## src/rtl/timer_bank.sv

```systemverilog
// timer_bank: bank of independent count/compare timers sharing one tick.
// Define TIMER_PRESCALE_EN to build the shared prescaler; otherwise tick every cycle.
module timer_bank #(
   parameter int WIDTH          = 32,
   parameter int CHANNELS       = 4,
   parameter int PRESCALE_WIDTH = 8
) (
   input  logic                        clk,
   input  logic                        rst_n,
   input  logic [CHANNELS-1:0]         enable,
   input  logic [CHANNELS-1:0]         oneshot,
   input  logic [CHANNELS-1:0]         restart,
   input  logic [CHANNELS*WIDTH-1:0]   compare,
   input  logic [PRESCALE_WIDTH-1:0]   prescale,
   input  logic [CHANNELS-1:0]         irq_ack,
   output logic [CHANNELS*WIDTH-1:0]   count,
   output logic [CHANNELS-1:0]         match,
   output logic [CHANNELS-1:0]         irq,
   output logic [CHANNELS-1:0]         done
);

   logic tick;

`ifdef TIMER_PRESCALE_EN
   logic [PRESCALE_WIDTH-1:0] pre_cnt;

   // >= rather than == so a lowered prescale cannot strand the counter
   assign tick = (pre_cnt >= prescale);

   always_ff @(posedge clk or negedge rst_n) begin
      if (!rst_n) begin
         pre_cnt <= '0;
      end else if (tick) begin
         pre_cnt <= '0;
      end else begin
         pre_cnt <= pre_cnt + PRESCALE_WIDTH'(1);
      end
   end
`else
   logic unused_prescale;

   assign tick            = 1'b1;
   assign unused_prescale = ^prescale;
`endif

   for (genvar i = 0; i < CHANNELS; i++) begin : g_ch
      logic [WIDTH-1:0] cnt;
      logic [WIDTH-1:0] cmp;
      logic [WIDTH-1:0] cmp_last;
      logic             adv;
      logic             wrap;
      logic             m_q;
      logic             irq_q;
      logic             done_q;

      assign cmp      = compare[i*WIDTH +: WIDTH];
      // compare of 0 behaves as 1: last value is 0 either way
      assign cmp_last = (cmp == '0) ? '0 : cmp - WIDTH'(1);
      assign adv      = tick & enable[i] & ~done_q & ~restart[i];
      assign wrap     = adv & (cnt >= cmp_last);

      always_ff @(posedge clk or negedge rst_n) begin
         if (!rst_n) begin
            cnt    <= '0;
            m_q    <= 1'b0;
            irq_q  <= 1'b0;
            done_q <= 1'b0;
         end else begin
            m_q   <= wrap;
            irq_q <= wrap | (irq_q & ~irq_ack[i]);
            if (restart[i]) begin
               cnt    <= '0;
               done_q <= 1'b0;
            end else if (wrap) begin
               cnt    <= '0;
               done_q <= oneshot[i];
            end else if (adv) begin
               cnt <= cnt + WIDTH'(1);
            end
         end
      end

      assign count[i*WIDTH +: WIDTH] = cnt;
      assign match[i]                = m_q;
      assign irq[i]                  = irq_q;
      assign done[i]                 = done_q;
   end

endmodule

```

## config.mk

```make
export PLATFORM = asap7
export DESIGN_NAME = timer_bank
export DESIGN_NICKNAME = d
export VERILOG_FILES = /design/src/rtl/timer_bank.sv
export SDC_FILE = /design/constraint.sdc
export NUM_CORES = 1
export LEC_CHECK = 0
export BUFFER_PORTS_ARGS = -buffer_cell BUFx2_ASAP7_75t_R
export CAP_MARGIN = 20
export CORE_ASPECT_RATIO = 1.2
export CORE_UTILIZATION = 63
export CORNER = TC
export CTS_CLUSTER_DIAMETER = 15
export DETAILED_ROUTE_END_ITERATION = 10
export HOLD_SLACK_MARGIN = 10.0
export PLACE_DENSITY_LB_ADDON = 0.25
export SYNTH_ARGS = -nofsm -noshare
export SYNTH_HDL_FRONTEND = slang
export SYNTH_SLANG_ARGS = --single-unit
```

## constraint.sdc

```tcl
# times in ps, capacitances in fF
create_clock -name clk -period 1100 [get_ports clk]
set_input_delay 165 -clock clk [delete_from_list [all_inputs] [get_ports clk]]
set_output_delay 165 -clock clk [all_outputs]
set_load 1 [all_outputs]
```

==> results of run 1 <==
## stage by stage
step	setup WS, ps	instances
after detailed placement	220	2265
after global routing	283	2297
after CTS	303	2297
after floorplan	425	1957
after global placement	228	2265
final	294	2297
## registers in the layout, summed over array words and instances, names as in the netlist
register	count
g_ch.cnt	128
g_ch.done_q	4
g_ch.irq_q	4
g_ch.m_q	4
## power breakdown
group | internal [W] | total, W | switching (W)
Combinational | 0.0000360 | 0.0000783 | 0.0000420
Sequential | 0.0000852 | 0.0000883 | 0.00000310
Clock | 0.0000814 | 0.000147 | 0.0000655
## worst paths after layout
check	from	end	slack (ps)	cells past startpoint
worst max-delay path	compare[100]	g_ch[3].cnt[27]	294	11
max in group asynchronous	rst_n	g_ch[0].cnt[30]	781	2
worst min register to register	g_ch[0].irq_q	g_ch[0].irq_q	57	1
worst max register to register	g_ch[0].done_q	g_ch[0].cnt[30]	454	11
min in group asynchronous	rst_n	g_ch[3].cnt[30]	84	1
worst min-delay path	g_ch[0].irq_q	g_ch[0].irq_q	57	1
## worst max-delay path, cell delays in order
cell and delay, ps:
BUFx2 20, OR5x1 91, OR3x1 77, OR3x1 107, OA211x2 80, OR5x1 51
OR5x1 48, OR4x1 42, AO21x1 36, AND4x1 81, OA211x2 64
## final cells by class
cell class,instances,area [um2]
tap,152,4.43
timing repair buffer,289,21.2
clock buffer,22,4.13
sequential,140,53.1
inverter,203,8.88
tie,140,6.12
fill,1915,101
multi-input combinational,1341,152
clock inverter,10,1.36
## cell families after synthesis
group,count (synthesis),share of synthesized area
AND/OR/NAND/NOR,705,0.301
AO/OA/AOI/OAI,508,0.288
buffers and inverters,336,0.0840
flip-flops,140,0.237
XOR/XNOR,114,0.0816
adder cells (fa/ha/maj),14,0.00820
other,1,0.000195
## cell usage in the layout, fill, tap and decap left out, types with 6 or more instances in the layout
master       count
BUFx2          286
INVx1          203
OR3x1          153
DFFASRHQNx1    140
TIEHIx1        140
OA21x2         128
XNOR2x2        107
OR4x1           80
NAND2x1         80
OR2x2           76
OA211x2         70
AND4x1          69
OAI21x1         66
AO21x1          63
AND3x1          61
NOR2x1          59
OR5x1           53
AND2x2          43
AO221x1         25
AOI21x1         24
OA31x2          24
NOR3x1          19
BUFx10          19
AO32x1          17
MAJx2           14
AO31x2          14
AO22x1          13
AO211x2         13
AOI211x1        10
OAI22x1         10
OA22x2           8
XOR2x2           7
NAND3x1          6
OA33x2           6
## metal layers
layer	track usage	up-vias	routed length, um
M7	0	-	0
M5	0.0290	0	148
M2	0.286	10267	1620
M4	0.0336	161	551
M6	0	0	0
M3	0.315	1232	2740
M1	-	7146	-
==> metrics, run 1 <==
status=complete, no violations; via count=18.8k; Data required, critical path=about 1200 ps; post-cts resize count=0; Core Box Area=352 um2; syn avg cell area=around 0.12 um2; synthesized area=224 um2; clock-pin transition on the worst setup and hold timing paths=16 ps; proportion of synthesized chip area in sequential cells=0.237; vias in the first global route=17.6k; H-tree levels=4; setup bufs post-CTS=0; Yosys reg bits=140; endpoint type of the worst setup path=flip-flop; largest area contributor in the netlist=DFFASRHQNx1; CTS tree=done; worst skew pair latency=87 ps; final instance area=251 um2; post-route DRC violation count=0; Synth Flop Type=DFFASRHQNx1; Pleak=201 nW; Wirelength per Cell=2.20 um; Post-Route WL=between 5000 and 6000 um; RSZ-0062 raised after global routing=false; Peak VDD IR=929 uV; Synth top cells by count=INVx1 (203), OR3x1 (153), DFFASRHQNx1 (140), OA21x2 (128), BUFx2 (124); global-route wire length before repair=8130 um; DP Wirelength=4000 um; async set or reset register ratio after synthesis=1.00; hold crit path type=reg2reg; largest net degree at the start of global routing=75; Hold Fails Final Rpt=0; most frequent cell after synthesis=INVx1; CP arrival=879 ps; setup TNS=0 ps; Max Cap Violations=0; Starting Density=0.636; CTS max path bufs=2; Setup Viol. Count Final=0; Period Utilization, post-route=0.733; site row count=76; RD Place Congestion=0.581; final max-slew violation count=0; GRT overflow=0; vias per cell=approximately 8; Syn-to-layout area delta=12.1%; Ys Warns=1; CTS Hold Buffers Added=0; antenna cell count=0; Worst-Margin Slew=259 ps; drt initial violations=around 550; hold slack=roughly 57 ps; Achievable Freq=1.24 GHz; TritonCTS Buffers=17; fin crit period=approximately 800 ps; pwr/cell area=1250 nW/um2; # port buffers=between 200 and 300; Setup CP Type=in2reg; dpl cell area=around 250 um2; Gate Count Post-Synth=1,818; Root Buffer Master=BUFx4; relative slew slack=0.191; Critical Path Source Type=input port; Detail Route Antenna Nets=0; post-synth cell types=slightly above 40; Die Wd=19.2 um; CTS Sinks=between 100 and 150; ranking of synthesized cells by area=DFFASRHQNx1 (24%), XNOR2x2 (7.7%), OR3x1 (6.0%); post-synth top area share=0.237; die height=22.7 um; Overall Power=0.000313 W; share of cells above drive strength 1=0.391; Die ar.=435 um2; Layout Skew=7.61 ps; final core occ=0.713; Max FO, Critical Path=26; NumNets Final=2,286; first drt pass iteration count=4; io pins=294; All-Layer GR Usage=0.138
No activity file was read; power rests on OpenSTA's default activity.
==> inputs of run 2 (changes only) <==
--- a/config.mk
+++ b/config.mk
@@ -8,7 +8,7 @@
 export BUFFER_PORTS_ARGS = -buffer_cell BUFx2_ASAP7_75t_R
 export CAP_MARGIN = 20
 export CORE_ASPECT_RATIO = 1.2
-export CORE_UTILIZATION = 63
+export CORE_UTILIZATION = 59
 export CORNER = TC
 export CTS_CLUSTER_DIAMETER = 15
 export DETAILED_ROUTE_END_ITERATION = 10
==> constraint.sdc (replaced) <==
# times in ps, capacitances in fF
create_clock -name clk -period 750 [get_ports clk]
set_input_delay 112.5 -clock clk [delete_from_list [all_inputs] [get_ports clk]]
set_output_delay 112.5 -clock clk [all_outputs]
set_load 1 [all_outputs]
==> run 2 against run 1 <==
Effect of this change: via count grew 1.3%; critical path depth is the same; clock power is 38% higher; clock-buffer cell count down 3; core utilization decreased by 3.9 points; combinational power rose by 47%; flip-flop and latch count stayed put; non-clock buffer count is 10 higher; register-to-register slack worse by 310 ps; critical endpoint is now g_ch[3].cnt[24].
==> metrics, run 2 (synthesis gave the netlist of run 1 again) <==
status=complete, no violations; Wirelength per Cell=2.23 um; Root Buffer Master=BUFx4; DP Wirelength=4100 um; sequential standard cell area=around 53 um2; setup bufs post-CTS=0; Achievable Freq=1.58 GHz; most frequent cells in the layout=BUFx2 (285), INVx1 (203), OR3x1 (153), DFFASRHQNx1 (140), TIEHIx1 (140); Overall Power=0.000448 W; Detail Route Antenna Nets=0; Worst-Margin Slew=253 ps; CTS Hold Buffers Added=0; Setup Viol. Count Final=0; Layout Skew=5.95 ps; CTS tree=done; # port buffers=285; post-cts resize count=0; H-tree levels=4; max layer used=M5; clock-pin transition on the worst setup and hold timing paths=17 ps; GRT overflow=0; relative slew slack=0.209; area of the multi-input gates=roughly 150 um2; Peak VDD IR=approximately 1200 uV; Setup CP Type=in2reg; routed wl M3=2690 um; max FFs per register=128; Starting Density=0.601; largest net degree at the start of global routing=74; RD Place Congestion=approximately 0.59; Die Wd=19.8 um; Die ar.=462 um2; Worst R2R Start=g_ch[3].cnt[0]; Max FO, Critical Path=26; vias in the first global route=17.4k; Max Cap Violations=0; All-Layer GR Usage=0.132; wire length on M2=1730 um; CTS Sinks=140; Setup crit start=compare[100]; site row count=78; Hold Fails Final Rpt=0; layout filler cell count=2,044; Critical Path Source Type=input port; post-route DRC violation count=0; CTS max path bufs=2; die height=23.3 um; Period Utilization, post-route=0.842; fin crit period=631 ps; drt initial violations=496; setup TNS=0 ps; antenna cell count=0; hold crit path type=in2reg; vias per cell=approximately 8; Data required, critical path=821 ps; share of cells above drive strength 1=0.394; endpoint type of the worst setup path=flip-flop; Pleak=between 200 and 250 nW; hold slack=35.0 ps; Syn-to-layout area delta=12.3%; M4 wire length=588 um; Top reg by flops=g_ch.cnt; HP Start=irq_ack[3]; worst skew pair latency=between 80 and 90 ps; io pins=294; global-route wire length before repair=8170 um; Core Box Area=373 um2; via count=between 15k and 20k; Post-Route WL=around 5000 um; NumNets Final=approximately 2.3k; commonest non-fill, non-tap cell in the layout=BUFx2; pwr/cell area=between 1500 and 2000 nW/um2; TritonCTS Buffers=17; final max-slew violation count=0; first drt pass iteration count=5; CP arrival=between 700 and 800 ps; RSZ-0062 raised after global routing=false
==> run 2: layout make-up <==
class | instances | share of cell area
clock inverters | 12 | 0.00446
repair buffers | 299 | 0.0878
tie cells | 140 | 0.0243
well taps | 156 | 0.0181
inverters | 203 | 0.0353
flip-flops and latches | 140 | 0.211
clock buffers | 19 | 0.0144
multi-input cells | 1341 | 0.605
==> run 2: per-stage QoR <==
stage,utilization,area [um2],setup slack (ps),cells
after floorplan,-,230,128,1957
after global placement,0.662,247,50.2,2279
after detailed placement,0.662,247,44.8,2279
after CTS,0.674,252,128,2310
after global routing,0.674,252,112,2310
final,0.674,252,119,2310
==> run 2: final timing paths <==
check                             endpoint  slack, ps  depth (start not counted)
setup reg to reg           g_ch[3].cnt[30]        143                         10
max in group asynchronous      g_ch[0].m_q        521                          2
hold / removal               g_ch[3].irq_q         35                          2
min in group asynchronous   g_ch[3].cnt[2]         42                          1
hold reg to reg              g_ch[1].irq_q         57                          1
setup / recovery           g_ch[3].cnt[24]        119                         11
==> run 2: worst max-delay path: stages <==
cell and delay [ps]:
BUFx2 20, OR5x1 90, OR3x1 47, OR3x1 51, OA211x2 52, OR5x1 51, OR5x1 48, OR4x1 42
AO21x1 33, AND4x1 81, OA211x2 63
==> run 2: layer usage <==
metal / global-route usage / up-vias
M2: 0.286 / 10366
M7: 0 / -
M6: 0 / 0
M5: 0.0283 / 0
M4: 0.0343 / 172
M1: - / 7165
M3: 0.290 / 1341
==> run 2: where the power goes <==
group	switching [W]	internal [W]	total, W
Clock	0.0000962	0.000107	0.000203
Sequential	0.00000479	0.000125	0.000130
Combinational	0.0000613	0.0000530	0.000115
Total	0.000162	0.000285	0.000448
==> inputs of run 3 (changes only) <==
--- a/config.mk
+++ b/config.mk
@@ -5,10 +5,11 @@
 export SDC_FILE = /design/constraint.sdc
 export NUM_CORES = 1
 export LEC_CHECK = 0
+export ABC_AREA = 1
 export BUFFER_PORTS_ARGS = -buffer_cell BUFx2_ASAP7_75t_R
 export CAP_MARGIN = 20
 export CORE_ASPECT_RATIO = 1.2
-export CORE_UTILIZATION = 59
+export CORE_UTILIZATION = 54
 export CORNER = TC
 export CTS_CLUSTER_DIAMETER = 15
 export DETAILED_ROUTE_END_ITERATION = 10
==> constraint.sdc (replaced) <==
# times in ps, capacitances in fF
create_clock -name clk -period 520 [get_ports clk]
set_input_delay 78 -clock clk [delete_from_list [all_inputs] [get_ports clk]]
set_output_delay 78 -clock clk [all_outputs]
set_load 1 [all_outputs]
==> run 3 against run 2 <==
Effect of this change: die area up 17%; sequential share of layout area down 2.3 points; core utilization down 3.9 points; critical path depth up 2; total power up 70%; clock power up 94%; clock skew up 1.6 ps; via count down 3.2%; area after synthesis up 9.0%; synthesized cell count up 13%; largest power group unchanged; highest routed layer unchanged.
==> metrics, run 3 <==
most frequent cells in the layout=NOR2x1 (335), INVx1 (321), BUFx2 (289), NAND2x1 (253), XOR2x2 (171); vias in the first global route=17.7k; clock share of power=0.519; Yosys reg bits=140; setup TNS=0 ps; status=complete, no violations; CTS Hold Buffers Added=3; post-synth top area share=0.217; global-route wire length before repair=8550 um; All-Layer GR Usage=0.120; Max FO, Critical Path=4; largest net degree at the start of global routing=57; # port buffers=between 200 and 300; Overall Power=approximately 0.00076 W; Wirelength per Cell=between 2 and 2.5 um; H-tree levels=4; first drt pass iteration count=4; Setup CP Type=reg2reg; antenna cell count=0; Gate Count Post-Synth=just over 2k; die height=25.3 um; Layout Skew=7.52 ps; Synth Flop Type=DFFASRHQNx1; post-synth cell types=39; clock-pin transition on the worst setup and hold timing paths=12 ps; Detail Route Antenna Nets=0; Layout Cells excl Fill=2,674; wire length on M2=1860 um; Syn-to-layout area delta=15.7%; RSZ-0062 raised after global routing=false; Hold Fails Final Rpt=0; cell internal pwr=0.000494 W; relative slew slack=0.444; site row count=85; combinational share of power=0.242; Top reg by flops=g_ch.cnt; final max-slew violation count=0; setup bufs post-CTS=0; CTS tree=done; routed wl M3=2810 um; endpoint type of the worst setup path=flip-flop; syn avg cell area=0.119 um2; Worst-Margin Slew=178 ps; vias per cell=6.90; DP Wirelength=approximately 4500 um; Net Sw Frac=0.349; proportion of synthesized chip area in sequential cells=0.217; final core occ=0.635; CP arrival=525 ps; commonest non-fill, non-tap cell in the layout=NOR2x1; via count=18.4k; CTS Sinks=140; most frequent cell after synthesis=NOR2x1; area of the multi-input gates=171 um2; Core Box Area=between 400 and 500 um2; max FFs per register=between 100 and 150; Die Wd=~21 um; layout filler cell count=2,433; fin crit period=466 ps; post-route DRC violation count=0; synthesized area=244 um2; pwr/cell area=2690 nW/um2; sequential standard cell area=53.1 um2; io pins=between 200 and 300; Post-Route WL=5350 um; share of cells above drive strength 1=0.279; ranking of synthesized cells by area=DFFASRHQNx1 (22%), NOR2x1 (12%), XOR2x2 (11%); Starting Density=0.549; hold crit path type=in2reg; largest area contributor in the netlist=DFFASRHQNx1; Sequential Power Share=0.239; async set or reset register ratio after synthesis=1.00; R2R Setup Slk=54 ps; CTS max path bufs=2; drt initial violations=187; Root Buffer Master=BUFx8; NumNets Final=2,647; placed cell count=2,641; Die ar.=542 um2; Ys Warns=1; post-cts resize count=0; M4 wire length=539 um; Synth top cells by count=NOR2x1 (335), INVx1 (321), NAND2x1 (253), XOR2x2 (171), DFFASRHQNx1 (140); Setup Viol. Count Final=0; Period Utilization, post-route=0.897; worst skew pair latency=81 ps; Achievable Freq=around 2.1 GHz; Critical Path Source Type=flip-flop; Max Cap Violations=0; P_sw=0.000265 W; GRT overflow=0; RD Place Congestion=0.589; TritonCTS Buffers=17; Pleak=224 nW; Peak VDD IR=2860 uV; Data required, critical path=578 ps
run 3: metrics by stage:
stage	cell area, um2	hold WS, ps	worst slack [ps]
after global placement	276	57.3	8.50
after CTS	283	11.9	54.9
after global routing	283	10.6	32.4
after detailed placement	276	57.9	2.58
final	283	12.8	53.8
after floorplan	250	54.9	19.1
run 3: routing by layer:
metal,track usage,share of wire,vias to the layer above
M7,0,0,-
M2,0.255,0.35,10062
M4,0.0328,0.10,157
M5,0.0270,0.027,0
M6,0,0,0
M1,-,-,7239
M3,0.266,0.52,983
run 3: logic make-up after synthesis:
logic type | count (synthesis) | share of synthesized area
buffers and inverters | 383 | 0.0839
AO/OA/AOI/OAI | 370 | 0.170
other | 1 | 0.000179
flip-flops | 140 | 0.217
XOR/XNOR | 183 | 0.120
adder cells (fa/ha/maj) | 13 | 0.00698
AND/OR/NAND/NOR | 957 | 0.401
run 3: power by group through the flow:
| stage | clock, W | combinational, W | sequential, W |
|---|---|---|---|
| 2_1_floorplan | 0 | 0.000129 | 0.000184 |
| 3_3_place_gp | 0 | 0.000180 | 0.000185 |
| 3_5_place_dp | 0 | 0.000183 | 0.000185 |
| 4_1_cts | 0.000397 | 0.000184 | 0.000181 |
| 5_1_grt | 0.000409 | 0.000193 | 0.000181 |
| 6_report | 0.000394 | 0.000184 | 0.000181 |
run 3: worst paths after layout:
check	startpoint	to	depth (start not counted)
min in group asynchronous	rst_n	g_ch[1].cnt[30]	1
setup / recovery	g_ch[2].cnt[2]	g_ch[2].cnt[25]	13
hold / removal	irq_ack[3]	g_ch[3].irq_q	2
setup reg to reg	g_ch[2].cnt[2]	g_ch[2].cnt[25]	13
max in group asynchronous	rst_n	g_ch[3].cnt[19]	2
hold reg to reg	g_ch[0].irq_q	g_ch[0].irq_q	1
run 3: worst max-delay path, cell delays in order (launching register included):
cell         delay, ps
DFFASRHQNx1         71
INVx1               24
NAND3x1             29
NOR3x1              24
NAND3x1             27
NOR3x1              32
NAND3x1             37
NOR3x1              28
NAND3x1             39
NOR2x1              37
NAND3x1             38
NOR2x1              18
XOR2x2              31
NOR2x1              10
run 3: final cells by class:
type,count,area share
tie cells,140,0.0217
repair buffers,346,0.0950
clock buffers,21,0.0206
multi-input cells,1523,0.604
well taps,170,0.0175
flip-flops and latches,140,0.188
inverters,325,0.0506
clock inverters,9,0.00279
